## config.mk

```make
export PLATFORM = ihp-sg13g2
export DESIGN_NAME = peg_l2_rs_rmii_rx
export DESIGN_NICKNAME = d
export VERILOG_FILES = /design/src/rtl/peg_l2_rs_rmii_rx_pkg.sv /design/src/rtl/peg_l2_rs_rmii_rx_sampler.sv /design/src/rtl/peg_l2_rs_rmii_rx.sv
export SDC_FILE = /design/constraint.sdc
export NUM_CORES = 1
export LEC_CHECK = 0
export ABC_AREA = 0
export CORE_ASPECT_RATIO = 0.75
export CORE_MARGIN = 17
export CORE_UTILIZATION = 49
export DETAILED_ROUTE_END_ITERATION = 16
export DONT_BUFFER_PORTS = 1
export PLACE_DENSITY_LB_ADDON = 0.3
export SLEW_MARGIN = 20
export SYNTH_ARGS = -nofsm -noshare
export SYNTH_HDL_FRONTEND = slang
export SYNTH_SLANG_ARGS = --single-unit
```

## constraint.sdc

```tcl
create_clock -name rmii_ref_clk -period 1.6 [get_ports rmii_ref_clk]
set_input_delay 0.16 -clock rmii_ref_clk [delete_from_list [all_inputs] [get_ports rmii_ref_clk]]
set_output_delay 0.16 -clock rmii_ref_clk [all_outputs]
set_load 0.005 [all_outputs]
```

## src/rtl/peg_l2_rs_rmii_rx_pkg.sv

```systemverilog
// Shared constants and FSM state type for the RMII receive reconciliation sublayer.
package peg_l2_params;

    typedef enum logic [1:0] {
        DROP_S,
        IDLE_S,
        PRE_S,
        DATA_S
    } rx_state_e;

    localparam logic [1:0] SFD_DIBIT     = 2'b11;
    localparam logic [1:0] BAD_PRE_DIBIT = 2'b10;

    // 10 Mbps: each dibit lasts 10 reference clocks, sampled mid-dibit.
    localparam logic [3:0] OVS_DIV   = 4'd10;
    localparam logic [3:0] OVS_PHASE = 4'd4;

endpackage

```

## src/rtl/peg_l2_rs_rmii_rx_sampler.sv

```systemverilog
// RMII receive input register plus the 10/100 sample-point generator.
module peg_l2_rs_rmii_rx_sampler
    import peg_l2_params::*;
(
    input  logic       rmii_ref_clk,
    input  logic       rst_n,
    input  logic       speed_100_n_10,
    input  logic [1:0] rmii_rxd,
    input  logic       rmii_crs_dv,
    input  logic       rmii_rx_er,
    output logic       sample_rdy,
    output logic [1:0] rxd,
    output logic       crs_dv,
    output logic       rx_er
);

    logic       crs_dv_d;
    logic [3:0] cnt;
    logic       line_idle;

    // Counter parks at 0 only once the line has been low for two cycles, so a
    // one-dibit carrier toggle inside a frame does not disturb the sample phase.
    assign line_idle  = (cnt == 4'd0) && !crs_dv && !crs_dv_d;
    assign sample_rdy = speed_100_n_10 || (cnt == OVS_PHASE) || line_idle;

    always_ff @(posedge rmii_ref_clk or negedge rst_n) begin
        if (!rst_n) begin
            rxd      <= 2'b00;
            crs_dv   <= 1'b0;
            rx_er    <= 1'b0;
            crs_dv_d <= 1'b0;
            cnt      <= 4'd0;
        end else begin
            rxd      <= rmii_rxd;
            crs_dv   <= rmii_crs_dv;
            rx_er    <= rmii_rx_er;
            crs_dv_d <= crs_dv;
            if (line_idle)
                cnt <= 4'd0;
            else if (cnt == OVS_DIV - 4'd1)
                cnt <= 4'd0;
            else
                cnt <= cnt + 4'd1;
        end
    end

endmodule

```

## src/rtl/peg_l2_rs_rmii_rx.sv

```systemverilog
// RMII receive RS: strips preamble/SFD and packs dibits LSB-first into words for MAC RX.
// Optional macro PEG_L2_RS_RMII_RX_ALIGN_ERR_EN flags frames ending on a half byte.
module peg_l2_rs_rmii_rx
    import peg_l2_params::*;
#(
    parameter  int PKT_DATA_W = 64,
    localparam int BCNT_W     = $clog2(PKT_DATA_W / 8) + 1
) (
    input  logic                  rmii_ref_clk,
    input  logic                  rst_n,
    input  logic                  config_rs_mii_speed_100_n_10,
    input  logic [1:0]            rmii_rxd,
    input  logic                  rmii_crs_dv,
    input  logic                  rmii_rx_er,
    // pkt_valid is a one-cycle strobe with no ready: the sink must take every
    // word, and all sideband fields are qualified by (and zero without) it.
    output logic                  pkt_valid,
    output logic                  pkt_sop,
    output logic                  pkt_eop,
    output logic [PKT_DATA_W-1:0] pkt_data,
    output logic [BCNT_W-1:0]     pkt_bcnt,
    output logic                  pkt_error
);

    localparam int DIBITS = PKT_DATA_W / 2;
    localparam int KW     = $clog2(DIBITS);
    localparam int NBYTES = PKT_DATA_W / 8;

    logic                  smp, crs, er;
    logic [1:0]            rxd;
    rx_state_e             state_q, state_d;
    logic [PKT_DATA_W-1:0] asm_q, asm_d;
    logic [KW-1:0]         k_q, k_d;
    logic                  full_q, full_d, sop_q, sop_d, err_q, err_d;
    logic                  half_byte;
    logic [BCNT_W-1:0]     part_bcnt;
    logic                  emit, emit_sop, emit_eop, emit_err;
    logic [PKT_DATA_W-1:0] emit_data;
    logic [BCNT_W-1:0]     emit_bcnt;

    peg_l2_rs_rmii_rx_sampler u_sampler (
        .rmii_ref_clk   (rmii_ref_clk),
        .rst_n          (rst_n),
        .speed_100_n_10 (config_rs_mii_speed_100_n_10),
        .rmii_rxd       (rmii_rxd),
        .rmii_crs_dv    (rmii_crs_dv),
        .rmii_rx_er     (rmii_rx_er),
        .sample_rdy     (smp),
        .rxd            (rxd),
        .crs_dv         (crs),
        .rx_er          (er)
    );

`ifdef PEG_L2_RS_RMII_RX_ALIGN_ERR_EN
    assign half_byte = k_q[1];
`else
    assign half_byte = 1'b0;
`endif

    assign part_bcnt = BCNT_W'((32'(k_q) + 32'd3) >> 2);

    always_ff @(posedge rmii_ref_clk or negedge rst_n) begin
        if (!rst_n) begin
            state_q <= DROP_S;
            asm_q   <= '0;
            k_q     <= '0;
            full_q  <= 1'b0;
            sop_q   <= 1'b0;
            err_q   <= 1'b0;
        end else begin
            state_q <= state_d;
            asm_q   <= asm_d;
            k_q     <= k_d;
            full_q  <= full_d;
            sop_q   <= sop_d;
            err_q   <= err_d;
        end
    end

    always_comb begin
        state_d   = state_q;
        asm_d     = asm_q;
        k_d       = k_q;
        full_d    = full_q;
        sop_d     = sop_q;
        err_d     = err_q;
        emit      = 1'b0;
        emit_sop  = 1'b0;
        emit_eop  = 1'b0;
        emit_err  = 1'b0;
        emit_data = '0;
        emit_bcnt = '0;
        if (smp) begin
            case (state_q)
                DROP_S: if (!crs) state_d = IDLE_S;
                IDLE_S: begin
                    if (crs) begin
                        state_d = PRE_S;
                        err_d   = 1'b0;
                    end
                end
                PRE_S: begin
                    if (!crs) begin
                        state_d = IDLE_S;
                    end else if (rxd == SFD_DIBIT) begin
                        state_d = DATA_S;
                        k_d     = '0;
                        full_d  = 1'b0;
                        sop_d   = 1'b1;
                        asm_d   = '0;
                    end else if (rxd == BAD_PRE_DIBIT) begin
                        state_d = DROP_S;
                    end
                end
                DATA_S: begin
                    if (!crs && !k_q[0]) begin
                        // End of frame on a nibble boundary; this dibit is dropped.
                        state_d = IDLE_S;
                        k_d     = '0;
                        full_d  = 1'b0;
                        asm_d   = '0;
                        if (full_q || (k_q != '0)) begin
                            emit      = 1'b1;
                            emit_sop  = sop_q;
                            emit_eop  = 1'b1;
                            emit_data = asm_q;
                            emit_bcnt = full_q ? BCNT_W'(NBYTES) : part_bcnt;
                            emit_err  = err_q | er | (!full_q && half_byte);
                        end
                    end else begin
                        if (er) err_d = 1'b1;
                        if (k_q == '0) begin
                            // First dibit of a new word releases the held one.
                            if (full_q) begin
                                emit      = 1'b1;
                                emit_sop  = sop_q;
                                emit_data = asm_q;
                                emit_bcnt = BCNT_W'(NBYTES);
                                sop_d     = 1'b0;
                                full_d    = 1'b0;
                            end
                            asm_d      = '0;
                            asm_d[1:0] = rxd;
                        end else begin
                            asm_d[2*k_q +: 2] = rxd;
                        end
                        if (k_q == KW'(DIBITS - 1)) begin
                            k_d    = '0;
                            full_d = 1'b1;
                        end else begin
                            k_d = k_q + 1'b1;
                        end
                    end
                end
                default: state_d = DROP_S;
            endcase
        end
    end

    always_ff @(posedge rmii_ref_clk or negedge rst_n) begin
        if (!rst_n) begin
            pkt_valid <= 1'b0;
            pkt_sop   <= 1'b0;
            pkt_eop   <= 1'b0;
            pkt_data  <= '0;
            pkt_bcnt  <= '0;
            pkt_error <= 1'b0;
        end else begin
            pkt_valid <= emit;
            pkt_sop   <= emit_sop;
            pkt_eop   <= emit_eop;
            pkt_data  <= emit_data;
            pkt_bcnt  <= emit_bcnt;
            pkt_error <= emit_err;
        end
    end

endmodule

```

==> run metrics, run 1 <==
outcome=complete, but fails checks; failing checks=negative hold slack, max-fanout violations; Synth area leader=dfrbpq_1; crit start category=flip-flop; Overflow after GRT=0; Worst Path Arrival=1.77 ns; area grow syn2layout=13.7%; drt pass-1 iters=4; Vias=4677; FF-to-FF Start=k_q[1]; Hold Vio Cnt, Final=54; Worst-Skew Late Latency=0.38 ns; Metal2 Routed Length=10900 um; RD Place Congestion=0.520; final setup TNS=0 ns; Power per Cell Area=795 nW/um^2; port buffer count=0; TritonCTS buffer count=49; Post-Route WL=21600 um; clock sink count=155; top cell type's share of synthesized area=0.620; antenna viol nets, final=0; Mapped Area=12300 um^2; worst reg-to-reg setup slack=0.05 ns; CTS H-tree lvls=5; FP Rows=35; post-synth net total=633; # setup viols final=0; Antenna diodes=0; Yosys Warn Count=1; fmax=645 MHz; n_taps=0; clock root buffer=buf_8; flops & latches, synth=155; Clock Tree Buf Depth=3; I/O pin count=79; critical path fanouts, max=6; full die area=37000 um^2; Worst Path Required=1.82 ns; Slew Viols, Final=0; final worst-path cycle share=0.968; Die X=217 um; top area cells in the synthesized netlist=dfrbpq_1 (62%), and2_1 (5.8%), o21ai_1 (4.0%); nets=718; fraction of layout cells with a size suffix above 1=0.0994; worst hold path class=in2async; Cells after Synth=626; max-fanout violation count=3; HPWL after DPL=15100 um; Worst Reg2Reg Path Length in Cells=6; CTS clk-pin slew, worst paths=0.03 ns; All-Layer GR Usage=0.0770; Pleak=726 nW; routed wl Metal3=9970 um; slew margin rel.=0.816; capturing point of the worst reg2reg path=asm_q[31]; via-per-instance ratio=6.55; sequential share of the synthesized area=0.620; Core ar.=24100 um^2; initial antenna violation count=0; Metal4 Wirelength=756 um; top sig layer=Metal5; vias in the first global route=4879; MaxCap Viol Count=0; Initial Util=0.509; post-synth cell types=34; Worst VDD drop=24800 uV; Initial DRC Count=173; Residual DRC=0; min Tclk post-route=1.55 ns; Avg WL per Cell=30.3 um; critical path class=reg2reg; WHS=-0.0599 ns; first-pass GRT wire length=33200 um; Power Total=11.1 mW; Die H=171 um; CP endpoint kind=flip-flop; Mean Syn Cell Area=19.6 um^2; Tightest Pin Transition=0.461 ns; CTS tree=built; largest net degree at the start of global routing=126; Fin Clk Skew=0.0207 ns
power by group:
part	internal (mW)	total (mW)	switching (mW)
registers	5.46	5.56	0.101
logic	0.452	1.26	0.807
clock network	2.97	4.26	1.29
total	8.88	11.1	2.20
flip-flops by register name, summed over array words and instances (netlist names), 2 cells and up:
signal and cells:
u_sampler.cnt 4, asm_q 64, pkt_data 64, pkt_bcnt 4
state_q 2, u_sampler.rxd 2, k_q 5
repair_timing:
action	4_1_cts	5_1_grt
endpoints found under the hold margin	35	16
hold buffers	5	3
gates resized for setup	0	2
endpoints found under the setup margin	0	15
setup buffers	0	5
cell families after synthesis:
| kind of cell | after synthesis | share of synthesized area |
|---|---|---|
| simple gates | 250 | 0.183 |
| flops | 155 | 0.620 |
| compound gates | 104 | 0.0887 |
| buf+inv | 88 | 0.0684 |
| mux | 21 | 0.0311 |
| xor+xnor | 8 | 0.00948 |
through the flow:
step                hold WS (ns)   util  area (um^2)  setup slack, ns  instances
finish                   -0.0599  0.579        13900           0.0508        714
global route               0.104  0.579        13900         -0.00117        714
CTS                     0.000112  0.573        13800           0.0407        702
detailed placement         0.192  0.506        12200           0.0369        643
global placement           0.192  0.506        12200            0.106        643
floorplan                  0.192      -        12300            0.327        626
layout make-up:
cell class,count,area (um^2)
fillers,1236,10100
flip-flops and latches,155,7590
multi-input cells,383,3830
clock buffers,49,1500
repair buffers,83,764
inverters,39,214
clock inverters,5,27.2
cells in the mapped netlist (all sizes together):
cell type,n
nor2b,20
nand3,38
mux2,21
nand2b,10
and2,78
nand3b,1
or2,5
nor2,28
inv,39
xor2,3
a221oi,7
or3,1
nand2,32
a21o,23
a21oi,17
dfrbpq,155
nand4,5
buf,49
nor4,12
xnor2,5
and4,2
a22oi,3
o21ai,54
and3,3
nor3,15
cell usage in the layout (no fill, tap or decap), types with 2 or more instances in the layout:
cell type / n
dfrbpq_1: 155
and2_1: 78
buf_1: 61
o21ai_1: 54
inv_1: 43
nand3_1: 38
buf_8: 37
nand2_1: 31
nor2_1: 27
a21o_1: 23
mux2_1: 21
nor2b_1: 20
buf_16: 16
nor3_1: 15
a21oi_1: 13
nor4_1: 11
nand2b_1: 10
buf_2: 9
dlygate4sd3_1: 8
a221oi_1: 7
or2_1: 5
nand4_1: 5
xnor2_1: 5
a21oi_2: 4
xor2_1: 3
a22oi_1: 3
and3_1: 3
and4_1: 2
layer usage:
metal	vias to the layer above	GRT usage
Metal2	2167	0.188
Metal1	2384	-
Metal5	-	0
Metal4	4	0.00147
Metal3	122	0.127
worst max path at each step:
stage / startpoint / to / slack, ns / depth (start not counted)
final: k_q[1] / asm_q[31] / 0.05 / 6
after global routing: u_sampler.crs_dv / asm_q[22] / -0.001 / 8
after CTS: u_sampler.crs_dv / asm_q[62] / 0.04 / 6
after detailed placement: u_sampler.crs_dv / asm_q[39] / 0.04 / 8
after global placement: u_sampler.crs_dv / asm_q[62] / 0.11 / 6
after floorplan: k_q[1] / asm_q[46] / 0.33 / 9
critical path, stage by stage (launching register included):
cell	delay, ns
dfrbpq_1	0.21
nor4_2	0.26
buf_2	0.19
xnor2_1	0.19
nor2_1	0.26
nand3_1	0.13
a221oi_1	0.14
No activity file was read; power rests on OpenSTA's default activity.
==> run 2: changes to the inputs <==
--- a/config.mk
+++ b/config.mk
@@ -12,6 +12,7 @@
 export DETAILED_ROUTE_END_ITERATION = 16
 export DONT_BUFFER_PORTS = 1
 export PLACE_DENSITY_LB_ADDON = 0.3
+export REMOVE_ABC_BUFFERS = 1
 export SLEW_MARGIN = 20
 export SYNTH_ARGS = -nofsm -noshare
 export SYNTH_HDL_FRONTEND = slang
==> run metrics, run 2 (synthesis gave the netlist of run 1 again) <==
Tightest Pin Transition=0.633 ns; Residual DRC=0; min Tclk post-route=1.51 ns; clock sink count=155; FF-to-FF Start=u_sampler.cnt[0]; Core ar.=24100 um^2; # setup viols final=0; area grow syn2layout=13.9%; Critical Path Source=u_sampler.cnt[0]; fraction of layout cells with a size suffix above 1=0.106; failing checks=negative hold slack, max-fanout violations; area of the multi-input gates=3830 um^2; n_taps=0; Clock Tree Buf Depth=3; Hold Vio Cnt, Final=109; Slew Viols, Final=0; RD Place Congestion=0.504; most frequent cells in the layout=dfrbpq_1 (155), and2_1 (78), buf_1 (61), o21ai_1 (54), inv_1 (43); Worst-Skew Late Latency=0.37 ns; Overflow after GRT=0; nets=723; clock root buffer=buf_8; Die H=171 um; largest net degree at the start of global routing=137; final worst-path cycle share=0.944; Fillers=1187; Initial DRC Count=277; critical path class=reg2reg; slew margin rel.=0.748; WHS=-0.0803 ns; initial antenna violation count=0; Avg WL per Cell=29.2 um; Worst Path Arrival=1.76 ns; CP endpoint kind=flip-flop; Antenna diodes=0; Pleak=733 nW; CTS tree=built; Post-Route WL=21000 um; Design Area, Final=14000 um^2; port buffer count=0; outcome=complete, but fails checks; CTS H-tree lvls=5; antenna viol nets, final=0; via-per-instance ratio=6.50; Final Core Density=0.580; worst hold path class=in2async; first-pass GRT wire length=33000 um; Initial Util=0.509; Top Registers=asm_q (64), pkt_data (64), k_q (5); vias in the first global route=4942; Placed Cells=646; All-Layer GR Usage=0.0770; fmax=662 MHz; CTS clk-pin slew, worst paths=0.03 ns; Placed Area=12200 um^2; critical path fanouts, max=8; HPWL after DPL=14400 um; crit start category=flip-flop; fin cells=719; Worst VDD drop=9310 uV; FF/Latch Area=7590 um^2; Power per Cell Area=793 nW/um^2; routed wl Metal3=10200 um; Fin Clk Skew=0.00952 ns; drt pass-1 iters=4; I/O pin count=79; commonest non-fill, non-tap cell in the layout=dfrbpq_1; FP Rows=35; max-fanout violation count=2; TritonCTS buffer count=49; Metal2 Routed Length=10300 um; Metal4 Wirelength=475 um; Worst Path Required=1.85 ns; full die area=37000 um^2; Die X=217 um; MaxCap Viol Count=0; Power Total=11.1 mW; Vias=4672
-- run 2: cell count changes in the layout (fill, tap and decap cells not counted) --
cell   delta
buf_2     +4
buf_8     -2
buf_4     +3
-- run 2: report_power, final --
part | switching [mW] | internal (mW)
clock | 1.27 | 2.97
sequential | 0.0951 | 5.46
combinational | 0.815 | 0.471
total | 2.18 | 8.90
-- run 2: repair_timing --
action                                  4_1_cts  5_1_grt
setup buffers                                 0        8
hold endpoints to repair                     16       24
endpoints found under the setup margin        0       66
hold buffers                                  7        1
resized for setup                             0        1
-- run 2: area by class of cell --
type | instances | area share
repair buffers | 88 | 0.0571
inverters | 39 | 0.0153
flip-flops and latches | 155 | 0.544
clock inverters | 5 | 0.00195
clock buffers | 49 | 0.108
multi-input cells | 383 | 0.274
-- run 2: critical path, cell delays in order, from the launching register on --
cell	delay (ns)
dfrbpq_1	0.21
nor3_1	0.13
o21ai_1	0.19
buf_1	0.11
a21o_1	0.13
a21oi_2	0.21
buf_4	0.18
buf_2	0.11
and2_1	0.10
-- run 2: worst paths after layout --
kind	end	slack [ns]	cells past startpoint
setup / recovery	pkt_data[30]	0.09	8
hold / removal	asm_q[10]	-0.08	0
setup reg to reg	pkt_data[30]	0.09	8
hold reg to reg	u_sampler.crs_dv_d	0.24	0
max in group asynchronous	pkt_data[18]	0.70	1
min in group rmii_ref_clk	u_sampler.rx_er	0.19	1
-- run 2: per-stage QoR --
| step | setup WS [ns] | setup TNS, ns |
|---|---|---|
| floorplan | -0.457 | -28.85 |
| global placement | 0.0893 | 0 |
| detailed placement | 0.0510 | 0 |
| CTS | 0.0439 | 0 |
| global route | -0.000222 | -0.000222 |
| finish | 0.0894 | 0 |
-- run 2: routing by layer --
metal   global-route usage  part of all wire  up-vias
Metal3               0.134              0.49       88
Metal1                   -                 -     2398
Metal4                   0             0.023        0
Metal5                   0                 0        -
Metal2               0.180              0.49     2186
==> run 3: changes to the inputs <==
--- a/config.mk
+++ b/config.mk
@@ -5,9 +5,10 @@
 export SDC_FILE = /design/constraint.sdc
 export NUM_CORES = 1
 export LEC_CHECK = 0
-export ABC_AREA = 0
+export ABC_AREA = 1
+export CAP_MARGIN = 0
 export CORE_ASPECT_RATIO = 0.75
-export CORE_MARGIN = 17
+export CORE_MARGIN = 25
 export CORE_UTILIZATION = 49
 export DETAILED_ROUTE_END_ITERATION = 16
 export DONT_BUFFER_PORTS = 1
==> run metrics, run 3 <==
area grow syn2layout=12.7%; Synth area leader=dfrbpq_1; nets=838; vias in the first global route=5253; crit start category=flip-flop; min Tclk post-route=1.53 ns; Power per Cell Area=820 nW/um^2; Residual DRC=0; port buffer count=0; crit-path cells=nor2_2, nand2_2, nor2_2, nand2_2, inv_2, nand3_1, nand2b_2, nand2_2, inv_4, buf_2, buf_1, nor2b_2; Cells after Synth=741; slew margin rel.=0.871; fraction of layout cells with a size suffix above 1=0.112; most frequent cells in the layout=nand2_1 (174), dfrbpq_1 (154), nor2_1 (77), nand3_1 (69), inv_1 (62); slowest stage cell, crit path=dfrbpq_2; RD Place Congestion=0.515; Worst Path Arrival=1.77 ns; Post-synth top flop=dfrbpq_1; Metal4 Use GR=0.0000973; Placed Area=12500 um^2; post-synth cell types=28; Worst Path Required=1.84 ns; Vias=5110; Core ar.=25100 um^2; Tightest Pin Transition=0.323 ns; TritonCTS buffer count=49; Mapped Area=12600 um^2; WHS=-0.0687 ns; largest delay contributor family on the critical path=simple AND/OR/NAND/NOR gates; Initial Util=0.502; via-per-instance ratio=6.13; Clock Tree Buf Depth=3; commonest non-fill, non-tap cell in the layout=nand2_1; MaxCap Viol Count=0; crit-path most repeated cell=nand2_2; worst hold path class=in2async; Die H=189 um; flops & latches, synth=155; FP Rows=36; initial antenna violation count=0; top-count cell post-synth=nand2_1; clock sink count=155; Post-Route WL=22700 um; grt Metal2 use=0.161; full die area=44500 um^2; Hold Vio Cnt, Final=129; top cell type's share of synthesized area=0.601; Overflow after GRT=0; Worst Path Buf+Inv=4; dpl ws=0.0348 ns; Final Core Density=0.566; Pleak=767 nW; critical path fanouts, max=8; sequential share of the synthesized area=0.601; # setup viols final=0; CTS tree=built; Fillers=1334; Metal3 Resource Use GR=0.118; outcome=complete, but fails checks; I/O pin count=79; n_taps=0; CTS H-tree lvls=5; Yosys Warn Count=1; Metal2 Routed Length=11400 um; Worst-Skew Late Latency=0.37 ns; top area cells in the synthesized netlist=dfrbpq_1 (60%), nand2_1 (10%), nand3_1 (5.0%); Slew Viols, Final=0; Antenna diodes=0; largest net degree at the start of global routing=136; critical path class=reg2reg; Worst Slack Setup Final=0.0688 ns; Worst VDD drop=12400 uV; Fin Clk Skew=0.00972 ns; All-Layer GR Usage=0.0688; HPWL after DPL=16100 um; max-fanout violation count=1; failing checks=negative hold slack, max-fanout violations; routed wl Metal3=10700 um; Top Registers=asm_q (64), pkt_data (64), k_q (5); final worst-path cycle share=0.957; Initial DRC Count=260; fmax=653 MHz; Metal4 Wirelength=538 um; drt pass-1 iters=4; Mean Syn Cell Area=17.0 um^2; Avg WL per Cell=27.2 um; grt peak-use layer=Metal2; clock root buffer=buf_8; Die X=235 um; Critical Path Max Stage Delay=0.21 ns; antenna viol nets, final=0; Design Area, Final=14200 um^2; CTS clk-pin slew, worst paths=0.03 ns; CP endpoint kind=flip-flop; first-pass GRT wire length=35500 um; Power Total=11.7 mW; top post-synthesis cells by count=nand2_1 (175), dfrbpq_1 (155), nor2_1 (77), nand3_1 (69), inv_1 (57)
[run 3: changes by cell type in the layout (fill, tap and decap cells not counted), moves of 9 or more]
cell     delta
buf_1      -12
o21ai_1    -14
and2_1     -78
inv_1      +19
nand2_2     +9
nor2b_1    +31
nand3_1    +31
nor2_1     +50
nor3_1     +11
nand2_1   +143
mux2_1     -21
a21o_1     -23
[run 3: worst paths after layout]
kind                                         startpoint                  to  slack (ns)  depth (start not counted)
setup / recovery                                 k_q[0]         pkt_data[7]        0.07                         12
hold / removal                                    rst_n           asm_q[23]       -0.07                          0
setup reg to reg                                 k_q[0]         pkt_data[7]        0.07                         12
hold reg to reg                        u_sampler.crs_dv  u_sampler.crs_dv_d        0.27                          0
max in group asynchronous                         rst_n             pkt_eop        0.99                          2
min in group rmii_ref_clk  config_rs_mii_speed_100_n_10               err_q        0.12                          5
[run 3: final cells by class]
cell class                      instances  area, um^2  share of cell area
Clock inverter                          5        27.2             0.00191
Sequential cell                       155        7600               0.534
Inverter                               63         357              0.0251
Timing Repair Buffer                   71         617              0.0433
Clock buffer                           49        1500               0.106
Multi-Input combinational cell        491        4130               0.290
[run 3: what timing repair did]
item / in CTS / in global routing
hold buffers: 6 / 1
resized for setup: 0 / 9
setup buffers: 0 / 8
endpoints found under the setup margin: 0 / 99
endpoints found under the hold margin: 10 / 4
[run 3: cell families (layout without fill, tap and decap cells)]
| logic type | after synthesis | after routing | share of synthesized area |
|---|---|---|---|
| and+or+nand+nor | 426 | 426 | 0.275 |
| AOI/OAI and AO/OA | 59 | 59 | 0.0432 |
| DFF | 155 | 155 | 0.601 |
| xor gates and xnor gates | 6 | 6 | 0.00689 |
| buffers and inverters | 95 | 188 | 0.0734 |
[run 3: metal layers]
metal / vias to the layer above / part of all wire
Metal3: 120 / 0.47
Metal2: 2330 / 0.50
Metal4: 0 / 0.024
Metal5: - / 0
Metal1: 2660 / -
[run 3: per-stage QoR]
step	TNS, ns	cells
after global placement	0	763
final	0	834
after floorplan	0	709
after CTS	0	823
after detailed placement	0	763
after global routing	-0.104	834
[run 3: power breakdown]
group | internal (mW) | switching [mW] | total [mW]
registers | 5.55 | 0.121 | 5.68
logic | 0.496 | 1.24 | 1.74
clock network | 2.97 | 1.29 | 4.26
